===== src/rtl/if_controle_if.sv =====
// Instruction-memory read bus between the IF fetch sequencer (master) and memory (slave).
interface if_controle_if #(
    parameter int LARGURA = 32
);
    logic               mem_req;
    logic [LARGURA-1:0] mem_end;
    logic               mem_ack;
    logic [LARGURA-1:0] mem_dado;

    modport master (output mem_req, mem_end, input mem_ack, mem_dado);
    modport slave  (input mem_req, mem_end, output mem_ack, mem_dado);
endinterface


===== src/rtl/if_controle.sv =====
// IF-stage fetch sequencer: PC, req/ack instruction reads, branch redirect, stall skid buffer.
// Optional IF_TIMEOUT_EN: sticky timeout_erro after TIMEOUT_CICLOS unacked request cycles.
module if_controle #(
    parameter int                 LARGURA        = 32,
    parameter logic [LARGURA-1:0] PC_RESET       = '0,
    parameter int                 TIMEOUT_CICLOS = 16
) (
    input  logic               clk,
    input  logic               reset_n,
    input  logic               PCSrc,
    input  logic [LARGURA-1:0] branch,
    input  logic               stall,
    if_controle_if.master      mem,
    output logic [LARGURA-1:0] instrucao,
    output logic [LARGURA-1:0] PC4,
    output logic               if_valido,
    output logic               timeout_erro
);
    typedef enum logic [1:0] {OCIOSO, BUSCA, SEGURA, DESCARTE} estado_t;

    estado_t            estado, prox;
    logic [LARGURA-1:0] pc, pc_mais4, end_desc;
    logic [LARGURA-1:0] buf_instr, buf_pc4;
    logic               buf_cheio;
    logic               req, ack;

    assign pc_mais4    = pc + LARGURA'(4);
    assign req         = (estado == BUSCA) || (estado == DESCARTE);
    assign ack         = req & mem.mem_ack;
    assign mem.mem_req = req;
    // A flushed request keeps presenting its original address until memory acks it.
    assign mem.mem_end = (estado == DESCARTE) ? end_desc : pc;

    always_comb begin
        prox = estado;
        case (estado)
            OCIOSO:   prox = BUSCA;
            BUSCA: begin
                if (PCSrc)    prox = ack ? BUSCA : DESCARTE;
                else if (ack) prox = stall ? SEGURA : BUSCA;
            end
            SEGURA:   if (PCSrc || !stall) prox = BUSCA;
            DESCARTE: if (ack) prox = BUSCA;
            default:  prox = OCIOSO;
        endcase
    end

    always_ff @(posedge clk) begin
        if (!reset_n) begin
            estado    <= OCIOSO;
            pc        <= PC_RESET;
            end_desc  <= '0;
            instrucao <= '0;
            PC4       <= '0;
            if_valido <= 1'b0;
            buf_instr <= '0;
            buf_pc4   <= '0;
            buf_cheio <= 1'b0;
        end else begin
            estado <= prox;
            if (PCSrc) begin
                pc        <= branch;
                if_valido <= 1'b0;
                buf_cheio <= 1'b0;
                if (estado == BUSCA) end_desc <= pc;
            end else begin
                case (estado)
                    BUSCA: begin
                        if (ack) begin
                            pc <= pc_mais4;
                            // ID still holds an unconsumed word: park the new one.
                            if (stall && if_valido) begin
                                buf_instr <= mem.mem_dado;
                                buf_pc4   <= pc_mais4;
                                buf_cheio <= 1'b1;
                            end else begin
                                instrucao <= mem.mem_dado;
                                PC4       <= pc_mais4;
                                if_valido <= 1'b1;
                            end
                        end else if (!stall) begin
                            if_valido <= 1'b0;
                        end
                    end
                    SEGURA: begin
                        if (!stall) begin
                            if (buf_cheio) begin
                                instrucao <= buf_instr;
                                PC4       <= buf_pc4;
                                if_valido <= 1'b1;
                                buf_cheio <= 1'b0;
                            end else begin
                                if_valido <= 1'b0;
                            end
                        end
                    end
                    default: if (!stall) if_valido <= 1'b0;
                endcase
            end
        end
    end

`ifdef IF_TIMEOUT_EN
    localparam int CW = $clog2(TIMEOUT_CICLOS + 1);
    logic [CW-1:0] cnt;
    logic          erro;

    always_ff @(posedge clk) begin
        if (!reset_n) begin
            cnt  <= '0;
            erro <= 1'b0;
        end else if (ack) begin
            cnt <= '0;
        end else if (req) begin
            if (cnt != CW'(TIMEOUT_CICLOS)) cnt <= cnt + CW'(1);
            if (cnt == CW'(TIMEOUT_CICLOS - 1)) erro <= 1'b1;
        end
    end
    assign timeout_erro = erro;
`else
    assign timeout_erro = 1'b0;
`endif
endmodule

===== src/flat_wrapper.sv =====
// flat-port wrapper written by rule: the top's interface ports become plain ports
module if_controle_flat 
#(
    parameter int                 LARGURA        = 32,
    parameter logic [LARGURA-1:0] PC_RESET       = '0,
    parameter int                 TIMEOUT_CICLOS = 16
)
  (clk, reset_n, PCSrc, branch, stall, instrucao, PC4, if_valido, timeout_erro, mem_mem_req, mem_mem_end, mem_mem_ack, mem_mem_dado);
  if_controle_if #(.LARGURA(LARGURA)) mem_i ();
  input  logic clk;
  input  logic reset_n;
  input  logic PCSrc;
  input  logic [LARGURA-1:0] branch;
  input  logic stall;
  output logic [LARGURA-1:0] instrucao;
  output logic [LARGURA-1:0] PC4;
  output logic if_valido;
  output logic timeout_erro;
  output wire logic [$bits(mem_i.mem_req)-1:0] mem_mem_req;
  output wire logic [$bits(mem_i.mem_end)-1:0] mem_mem_end;
  input wire logic [$bits(mem_i.mem_ack)-1:0] mem_mem_ack;
  input wire logic [$bits(mem_i.mem_dado)-1:0] mem_mem_dado;
  assign mem_mem_req = mem_i.mem_req;
  assign mem_mem_end = mem_i.mem_end;
  assign mem_i.mem_ack = mem_mem_ack;
  assign mem_i.mem_dado = mem_mem_dado;
  if_controle #(.LARGURA(LARGURA), .PC_RESET(PC_RESET), .TIMEOUT_CICLOS(TIMEOUT_CICLOS)) u_core (.clk(clk), .reset_n(reset_n), .PCSrc(PCSrc), .branch(branch), .stall(stall), .mem(mem_i), .instrucao(instrucao), .PC4(PC4), .if_valido(if_valido), .timeout_erro(timeout_erro));
endmodule

===== config.mk =====
export PLATFORM = ihp-sg13g2
export DESIGN_NAME = if_controle_flat
export DESIGN_NICKNAME = d
export VERILOG_FILES = /design/src/rtl/if_controle_if.sv /design/src/rtl/if_controle.sv /design/src/flat_wrapper.sv
export SDC_FILE = /design/constraint.sdc
export NUM_CORES = 1
export LEC_CHECK = 0
export BUFFER_PORTS_ARGS = -buffer_cell sg13g2_buf_2
export CAP_MARGIN = 20
export CORE_MARGIN = 22
export CORE_UTILIZATION = 58
export CTS_CLUSTER_DIAMETER = 60
export DETAILED_ROUTE_END_ITERATION = 8
export PLACE_DENSITY = 0.88
export SETUP_SLACK_MARGIN = 0.02
export SYNTH_ARGS = -nofsm -noshare
export SYNTH_HDL_FRONTEND = slang
export SYNTH_SLANG_ARGS = --single-unit
export TNS_END_PERCENT = 20

===== constraint.sdc =====
create_clock -name clk -period 1.8 [get_ports clk]
set_clock_uncertainty 0.2 [all_clocks]
set_input_delay 0 -clock clk [delete_from_list [all_inputs] [get_ports clk]]
set_output_delay 0 -clock clk [all_outputs]
set_load 0.02 [all_outputs]

==> results.yml, run 1 <==
global_route:
  grt_max_degree: 17
  overflow: 0
  antenna_found_initial: 0
  grt_pass1_wl_um: 83500
  grt_pass1_vias: 11300
  track_usage_pct: 14.3
finish:
  syn2layout_area_growth_pct: 36.6
  final_util_pct: 81.2
  diodes: 0
  num-nets-final: 1864
  drive_above_1_share_pct: 14.6
  fill_cells: 1078
synthesis:
  syn_area_mm2: 0.0192
  synth_cell_types: 34
  ys_ff_latch: 196
  syn_inst: 1201
  yosysTopAreaCell: "dfrbpq_1"
  post-synth-top-count-cell: "dfrbpq_1"
  synth_area_leaders: "dfrbpq_1, nand2_1, a21oi_1"
  ys.warnings.count: 1
  synthTopCellsByCount: "dfrbpq_1, nand2_1, a21oi_1"
  ys_seq_area_share_pct: 49.9
  syn_avg_cell_area_um2: 16.0
  synthFlopType: "dfrbpq_1"
  synth_top_area_share_pct: 49.9
setup_path:
  slowest_delay_ns: 0.41
  r2r_start: "u_core.pc[2]$_SDFFE_PN0P_"
  crit_required_ns: 1.86
  crit_buf_inv: 2
  crit_fanout: 7
  r2r_end: "u_core.pc[5]$_SDFFE_PN0P_"
  r2r_setup_slack_ns: -0.02
  cp.arrival_ns: 1.87
  criticalPathCategory: "flop to flop"
  crit_family: "buffers and inverters"
  path_cells: "buf_1 > nand3_1 > nor2_2 > xor2_1 > nand2_1 > a21oi_1 > dlygate4sd3_1"
  r2r_cells: 7
  crit_path_start_kind: "flop"
  crit_slowest_cell: "dlygate4sd3_1"
  worstSetupEndpointType: "flop"
power:
  power.switching_uw: 2050
  p_per_area_mw_per_mm2: 425
  power.internal_uw: 9110
  clkPwrFrac_pct: 36.6
  seqPwrFrac_pct: 54.6
  swShare_pct: 18.4
  pwr-share-comb_pct: 8.7
  peakVddDrop_mv: 6.47
  power_uw: 11200
  leakagePower_uw: 0.618
clock_network:
  clkTransAtPathRegs_ns: 0.04
  clock_latency_ns: 0.38
  cts_root_buf: "buf_8"
  cts.htree.levels: 5
  clk_path_buf_depth: 3
  tritoncts: "done"
  cts_buffers: 49
  cts_sinks: 196
sta:
  setup_violations: 1
  fin_tns_setup_ns: -0.0167
  fmaxAchievable_ghz: 0.550
  drv_fanout: 1
  relSlewSlack_pct: 84.7
  worstMarginPinSlew_ns: 0.383
  finalWorstSetupSlack_ns: -0.0167
  rsz0062_at_grt: "true"
  drv_slew: 0
  min_period_ns: 1.82
  finalCritPeriodShare_pct: 101
  hold_viol: 0
die:
  start_util_pct: 59.5
  rows: 47
  die_w_um: 226
  nWellTaps: 0
  dieArea_mm2: 0.0511
  die_y_um: 226
  num_io_pins: 168
  core-area_mm2: 0.0323
placement:
  dp_hpwl_um: 34100
  post-place-ws_ns: 0.109
  port_buffers: 166
  gp_congestion: 0.562
routing:
  drt_iter0_drc: 1197
  num_vias: 12000
  wl_per_cell_um: 32.9
  drt_first_pass_iters: 5
  ant_nets: 0
  viasPerCell: 6.66
  drc: 0
  wirelength_um: 59200
hold_path:
  holdPathStages: 4
  hp-class: "input pin to flop"
  min_to: "u_core.buf_instr[0]$_SDFFE_PN0P_"
  hp-start: "mem_mem_dado[0]"
status:
  status: "finished with violations"
  violations: "max-fanout violations, negative setup slack"
flow_run:
  maxCapViolations: 0
## flip-flops by register name (all words and copies together), names as in the netlist
| signal | flops |
|---|---|
| u_core.instrucao | 32 |
| u_core.pc | 32 |
| u_core.buf_instr | 32 |
| u_core.buf_pc4 | 32 |
| u_core.end_desc | 32 |
| u_core.buf_cheio | 1 |
| u_core.if_valido | 1 |
| u_core.PC4 | 32 |
| u_core.estado | 2 |
## layout by cell type, fill, tap and decap left out, types with 16 or more instances in the layout
cell,synthesis,routed
o21ai_1,83,83
buf_2,43,189
xnor2_1,25,25
nor2_1,100,98
dlygate4sd3_1,0,139
dfrbpq_1,196,192
a22oi_1,35,35
a21oi_1,146,145
and2_1,34,34
nand4_1,24,24
nand3_1,45,45
inv_1,12,16
buf_16,0,16
nand2_1,185,183
xor2_1,27,27
tiehi,1,196
mux2_1,62,62
buf_8,1,36
buf_1,85,152
## timing repair
item / CTS / global route
pin swaps: 0 / 8
resized for setup: 1 / 26
gates cloned: 0 / 0
hold buffers: 140 / 0
endpoints found under the setup margin: 25 / 129
setup buffers: 0 / 11
endpoints found under the hold margin: 148 / 0
## power groups by stage
stage | Sequential [uW] | Clock [uW] | Combinational, uW
detailed placement | 6140 | 0 | 695
CTS | 6090 | 4000 | 890
global placement | 6140 | 0 | 681
floorplan | 6130 | 0 | 450
finish | 6100 | 4090 | 975
global route | 6100 | 4240 | 1030
## how the worst max path moves through the flow
stage,start,endpoint,slack [ns],cells past startpoint
2_1_floorplan,u_core.estado[0]$_SDFFE_PN0P_,u_core.pc[17]$_SDFFE_PN0P_,0.29,7
3_3_place_gp,u_core.pc[4]$_SDFFE_PN0P_,u_core.pc[29]$_SDFFE_PN0P_,0.17,7
3_5_place_dp,u_core.pc[3]$_SDFFE_PN0P_,u_core.PC4[21]$_SDFFE_PN0P_,0.11,7
4_1_cts,PCSrc,u_core.pc[19]$_SDFFE_PN0P_,0.07,9
5_1_grt,u_core.pc[2]$_SDFFE_PN0P_,u_core.pc[5]$_SDFFE_PN0P_,-0.06,7
6_report,u_core.pc[2]$_SDFFE_PN0P_,u_core.pc[5]$_SDFFE_PN0P_,-0.02,7
## through the flow
stage / hold WS (ns) / std cells / area (um2)
after floorplan: -0.0969 / 1396 / 20600
after global placement: -0.0204 / 1594 / 22300
after detailed placement: -0.0215 / 1594 / 22300
after CTS: 0.000432 / 1787 / 26100
after global routing: -0.0110 / 1797 / 26300
final: 0.00319 / 1797 / 26300
## cell families after synthesis
| kind of cell | count (synthesis) | share of synthesized area [%] |
|---|---|---|
| AND/OR/NAND/NOR | 462 | 20.1 |
| AO/OA/AOI/OAI | 275 | 13.6 |
| flip-flops | 196 | 49.9 |
| buffers and inverters | 152 | 6.53 |
| multiplexers | 62 | 5.85 |
| XOR/XNOR | 52 | 3.93 |
| other | 2 | 0.0755 |
## area by class of cell
class	count	area (um2)	share of cell area [%]
multi-input cells	851	8400	32.0
flip-flops and latches	196	9610	36.6
clock inverters	4	21.8	0.0829
tie cells	197	1430	5.45
inverters	12	65.3	0.249
repair buffers	488	5230	19.9
clock buffers	49	1500	5.73
## worst min-delay path, cell delays in order
cell and delay (ns):
dlygate4sd3_1 0.36, buf_2 0.09, nand2_1 0.04, a21oi_1 0.06
## routing by layer
metal | wire (um) | GRT usage [%] | vias up
Metal3 | 23100 | 19.8 | 1116
Metal4 | 8250 | 2.64 | 44
Metal5 | 215 | 0.0883 | -
Metal1 | - | - | 5233
Metal2 | 27600 | 36.8 | 5576
No activity file was read; power rests on OpenSTA's default activity.
==> run 2: changes to the inputs <==
--- a/config.mk
+++ b/config.mk
@@ -12,6 +12,7 @@
 export CTS_CLUSTER_DIAMETER = 60
 export DETAILED_ROUTE_END_ITERATION = 8
 export PLACE_DENSITY = 0.88
+export REMOVE_ABC_BUFFERS = 1
 export SETUP_SLACK_MARGIN = 0.02
 export SYNTH_ARGS = -nofsm -noshare
 export SYNTH_HDL_FRONTEND = slang
==> results.yml, run 2 (synthesized netlist as in run 1, its figures left out) <==
placement:
  post-place-ws_ns: 0.0823
  gp_congestion: 0.579
  placed_cell_area_mm2: 0.0223
  dp_hpwl_um: 33000
  port_buffers: 166
power:
  peakVddDrop_mv: 7.01
  p_per_area_mw_per_mm2: 422
  leakagePower_uw: 0.626
  power_uw: 11100
die:
  nWellTaps: 0
  num_io_pins: 168
  start_util_pct: 59.5
  dieArea_mm2: 0.0511
  die_y_um: 226
  die_w_um: 226
  core-area_mm2: 0.0323
  rows: 47
sta:
  fmaxAchievable_ghz: 0.570
  setup_violations: 0
  drv_slew: 0
  fin_tns_setup_ns: 0
  hold_viol: 0
  finalCritPeriodShare_pct: 97.5
  drv_fanout: 1
  rsz0062_at_grt: "true"
  min_period_ns: 1.75
  worstMarginPinSlew_ns: 0.292
  finalWorstSetupSlack_ns: 0.0458
  relSlewSlack_pct: 88.3
finish:
  layout.cells.most_common_list: "dfrbpq_1, tiehi, buf_2"
  num-nets-final: 1860
  syn2layout_area_growth_pct: 36.2
  diodes: 0
  finalInstanceArea_mm2: 0.0262
  drive_above_1_share_pct: 14.2
setup_path:
  crit_family: "buffers and inverters"
  crit_required_ns: 1.81
  cp_common_cell: "buf_1"
  crit_buf_inv: 3
  path_cells: "nand4_1 > buf_1 > nor3_1 > buf_1 > buf_2 > nand3_1 > xor2_1 > a21oi_1"
  cp.depth: 8
  crit_fanout: 7
  worstSetupEndpointType: "flop"
  criticalPathCategory: "flop to flop"
  crit_slowest_cell: "dfrbpq_1"
  slowest_delay_ns: 0.27
  cp.arrival_ns: 1.77
  r2r_cells: 8
  crit_path_start_kind: "flop"
global_route:
  antenna_found_initial: 0
  busiest_layer: "Metal2"
  use_metal4_pct: 1.58
  overflow: 0
  grt_pass1_wl_um: 76900
  grt_max_degree: 17
  grt_pass1_vias: 10600
  grt_use_metal3_pct: 18.0
  track_usage_pct: 13.0
  metal2_usage_pct: 34.4
routing:
  num_vias: 11100
  ant_nets: 0
  wl_per_cell_um: 28.4
  drc: 0
  wirelength_um: 51000
  viasPerCell: 6.20
  drt_iter0_drc: 803
  drt_first_pass_iters: 5
clock_network:
  cts_sinks: 196
  clk_path_buf_depth: 3
  cts.htree.levels: 5
  clkTransAtPathRegs_ns: 0.03
  cts_root_buf: "buf_8"
  tritoncts: "done"
  clock_latency_ns: 0.38
  cts_buffers: 49
flow_run:
  maxCapViolations: 0
hold_path:
  holdPathStages: 4
  hp-class: "input pin to flop"
status:
  violations: "max-fanout violations"
  status: "finished with violations"
==> run 2: cell count changes in the layout (fill, tap and decap cells not counted), sizes merged <==
| cell | change |
|---|---|
| buf | -5 |
| dlygate4sd3 | +1 |
==> run 2: power by group <==
group	internal, uW	switching, uW
combinational	427	490
sequential	6030	69.6
clock	2650	1390
==> run 2: timing repair <==
action	in CTS	in global routing
setup buffers	0	6
pin swaps	0	4
hold buffers	139	1
setup endpoints to repair	1	93
resized for setup	1	17
endpoints found under the hold margin	144	1
==> run 2: worst min-delay path: cells and delay by family <==
kind / cells / cell delay [ns]
buffers and inverters: 2 / 0.41
AOI/OAI and AO/OA: 2 / 0.12
==> run 2: final timing paths <==
path                               startpoint                           to  slack, ns
hold reg to reg   u_core.PC4[13]$_SDFFE_PN0P_  u_core.PC4[13]$_SDFFE_PN0P_       0.09
setup / recovery    u_core.pc[4]$_SDFFE_PN0P_   u_core.pc[20]$_SDFFE_PN0P_       0.05
hold / removal                     branch[26]   u_core.pc[26]$_SDFFE_PN0P_       0.02
setup reg to reg    u_core.pc[4]$_SDFFE_PN0P_   u_core.pc[20]$_SDFFE_PN0P_       0.05
==> run 2: through the flow <==
step | utilization [%] | cells | hold WS, ns
after floorplan | - | 1256 | -0.113
after global placement | 68.8 | 1594 | -0.0200
after detailed placement | 68.8 | 1594 | -0.0169
after CTS | 80.6 | 1786 | 0.000129
after global routing | 81.0 | 1793 | 0.00636
final | 81.0 | 1793 | 0.0194
==> run 2: cell type report <==
cell class,instances,area [um2]
multi-input cells,851,8400
clock buffers,49,1500
inverters,12,65.3
repair buffers,484,5160
clock inverters,4,21.8
flip-flops and latches,196,9600
fillers,1057,6130
tie cells,197,1430
==> run 2: per-layer routing <==
metal	vias up	wire length (um)
Metal1	5226	-
Metal2	5137	25400
Metal3	751	20300
Metal4	10	5210
Metal5	-	46
==> run 3: changes to the inputs <==
--- a/config.mk
+++ b/config.mk
@@ -7,11 +7,13 @@
 export LEC_CHECK = 0
 export BUFFER_PORTS_ARGS = -buffer_cell sg13g2_buf_2
 export CAP_MARGIN = 20
-export CORE_MARGIN = 22
-export CORE_UTILIZATION = 58
+export CELL_PAD_IN_SITES_DETAIL_PLACEMENT = 1
+export CELL_PAD_IN_SITES_GLOBAL_PLACEMENT = 1
+export CORE_MARGIN = 30
+export CORE_UTILIZATION = 46
 export CTS_CLUSTER_DIAMETER = 60
 export DETAILED_ROUTE_END_ITERATION = 8
-export PLACE_DENSITY = 0.88
+export PLACE_DENSITY = 0.87
 export REMOVE_ABC_BUFFERS = 1
 export SETUP_SLACK_MARGIN = 0.02
 export SYNTH_ARGS = -nofsm -noshare
==> results.yml, run 3 (synthesized netlist as in run 1, its figures left out) <==
setup_path:
  cp.arrival_ns: 1.87
  r2r_start: "u_core.pc[20]$_SDFFE_PN0P_"
  crit_path_start_kind: "input pin"
  r2r_cells: 5
  r2r_end: "u_core.buf_pc4[27]$_SDFFE_PN0P_"
  r2r_setup_slack_ns: 0.02
  crit_required_ns: 1.85
  crit_fanout: 8
  criticalPathCategory: "input pin to flop"
  worstSetupEndpointType: "flop"
clock_network:
  tritoncts: "done"
  clock_latency_ns: 0.38
  clkTransAtPathRegs_ns: 0.03
  cts.htree.levels: 5
  cts_root_buf: "buf_8"
  cts_buffers: 49
  clk_path_buf_depth: 3
  cts_sinks: 196
sta:
  finalCritPeriodShare_pct: 101
  finalWorstSetupSlack_ns: -0.0112
  setup_violations: 1
  fmaxAchievable_ghz: 0.552
  rsz0062_at_grt: "true"
  worstMarginPinSlew_ns: 0.359
  min_period_ns: 1.81
  drv_fanout: 1
  hold_viol: 0
  relSlewSlack_pct: 85.7
  drv_slew: 0
global_route:
  grt_max_degree: 17
  grt_use_metal3_pct: 15.2
  grt_pass1_wl_um: 87200
  antenna_found_initial: 0
  grt_pass1_vias: 11300
  busiest_layer: "Metal2"
  overflow: 0
  use_metal4_pct: 1.06
  metal2_usage_pct: 29.1
  track_usage_pct: 10.9
placement:
  gp_congestion: 0.517
  placed_cell_area_mm2: 0.0224
  port_buffers: 166
  dp_hpwl_um: 38700
die:
  start_util_pct: 46.2
  dieArea_mm2: 0.0699
  nWellTaps: 0
  num_io_pins: 168
  die_w_um: 264
  rows: 54
  die_y_um: 264
  core-area_mm2: 0.0416
finish:
  drive_above_1_share_pct: 15.6
  final_util_pct: 63.4
  layout.cells.most_common_list: "buf_2, tiehi, dfrbpq_1"
  fill_cells: 2752
  finalInstanceArea_mm2: 0.0264
  mostFrequentLayoutCell: "buf_2"
  syn2layout_area_growth_pct: 37.2
  diodes: 0
  num-nets-final: 1870
power:
  leakagePower_uw: 0.932
  peakVddDrop_mv: 11.8
  swShare_pct: 18.7
  clkPwrFrac_pct: 36.9
  power.switching_uw: 2100
  seqPwrFrac_pct: 54.3
  power.internal_uw: 9110
  pwr-share-comb_pct: 8.8
  p_per_area_mw_per_mm2: 425
flow_run:
  maxCapViolations: 0
hold_path:
  hp-class: "input pin to flop"
  min_to: "u_core.pc[30]$_SDFFE_PN0P_"
  hp-start: "branch[30]"
  holdPathStages: 4
routing:
  drc: 0
  drt_iter0_drc: 995
  drt_first_pass_iters: 5
  viasPerCell: 6.32
  wirelength_um: 62100
  wl_per_cell_um: 34.5
  ant_nets: 0
  num_vias: 11400
status:
  violations: "max-fanout violations, negative setup slack"
  status: "finished with violations"
-- run 3: final cells by class --
cell class | count | area, um2 | area share [%]
clock buffers | 49 | 1500 | 5.70
clock inverters | 4 | 21.8 | 0.0825
inverters | 12 | 65.3 | 0.248
multi-input cells | 851 | 8410 | 31.9
flip-flops and latches | 196 | 9600 | 36.4
tie cells | 197 | 1430 | 5.42
repair buffers | 494 | 5350 | 20.3
-- run 3: timing repair --
item,CTS,global route
hold buffers,134,2
pin swaps,0,6
endpoints found under the setup margin,22,157
resized for setup,3,35
setup buffers,0,12
hold endpoints to repair,141,2
-- run 3: power by group through the flow --
stage                     registers, uW  clock network (uW)  logic, uW
after floorplan                    6160                   0        352
after global placement             6130                   0        698
after detailed placement           6140                   0        717
after CTS                          6080                4070        902
after global routing               6100                4320       1060
final                              6090                4140        981
-- run 3: worst max-delay path by stage --
stage	from	depth (start not counted)	end	slack, ns
after floorplan	u_core.estado[0]$_SDFFE_PN0P_	5	u_core.PC4[24]$_SDFFE_PN0P_	-2.42
after global placement	u_core.pc[5]$_SDFFE_PN0P_	6	u_core.PC4[31]$_SDFFE_PN0P_	0.14
after detailed placement	u_core.estado[1]$_SDFFE_PN0P_	8	u_core.instrucao[0]$_SDFFE_PN0P_	0.08
after CTS	u_core.estado[1]$_SDFFE_PN0P_	7	u_core.buf_pc4[9]$_SDFFE_PN0P_	0.04
after global routing	u_core.estado[1]$_SDFFE_PN0P_	8	u_core.instrucao[20]$_SDFFE_PN0P_	-0.12
final	PCSrc	9	u_core.pc[0]$_SDFFE_PN0P_	-0.01
-- run 3: per-layer routing --
layer	vias up	wire, um	part of all wire, %
Metal5	-	24	0.039
Metal4	13	4870	7.8
Metal3	607	24100	39
Metal2	5528	33200	53
Metal1	5246	-	-
-- run 3: metrics by stage --
stage	hold slack, ns	setup TNS, ns	std cells	total power, uW	setup slack (ns)
final	0.0228	-0.0112	1803	11200	-0.0112
after global routing	0.0116	-0.865	1803	11500	-0.119
after CTS	0.00101	0	1789	11100	0.0387
after detailed placement	-0.0181	0	1602	6850	0.0774
after global placement	-0.0215	0	1602	6830	0.139
after floorplan	-0.113	-273.91	1256	6520	-2.42
-- run 3: worst max-delay path, cell delays in order --
cell and delay (ns):
dlygate4sd3_1 0.36, buf_2 0.16, inv_1 0.13, buf_1 0.22, buf_1 0.23, buf_2 0.20, nand2_1 0.08, a21oi_1 0.08
dlygate4sd3_1 0.38
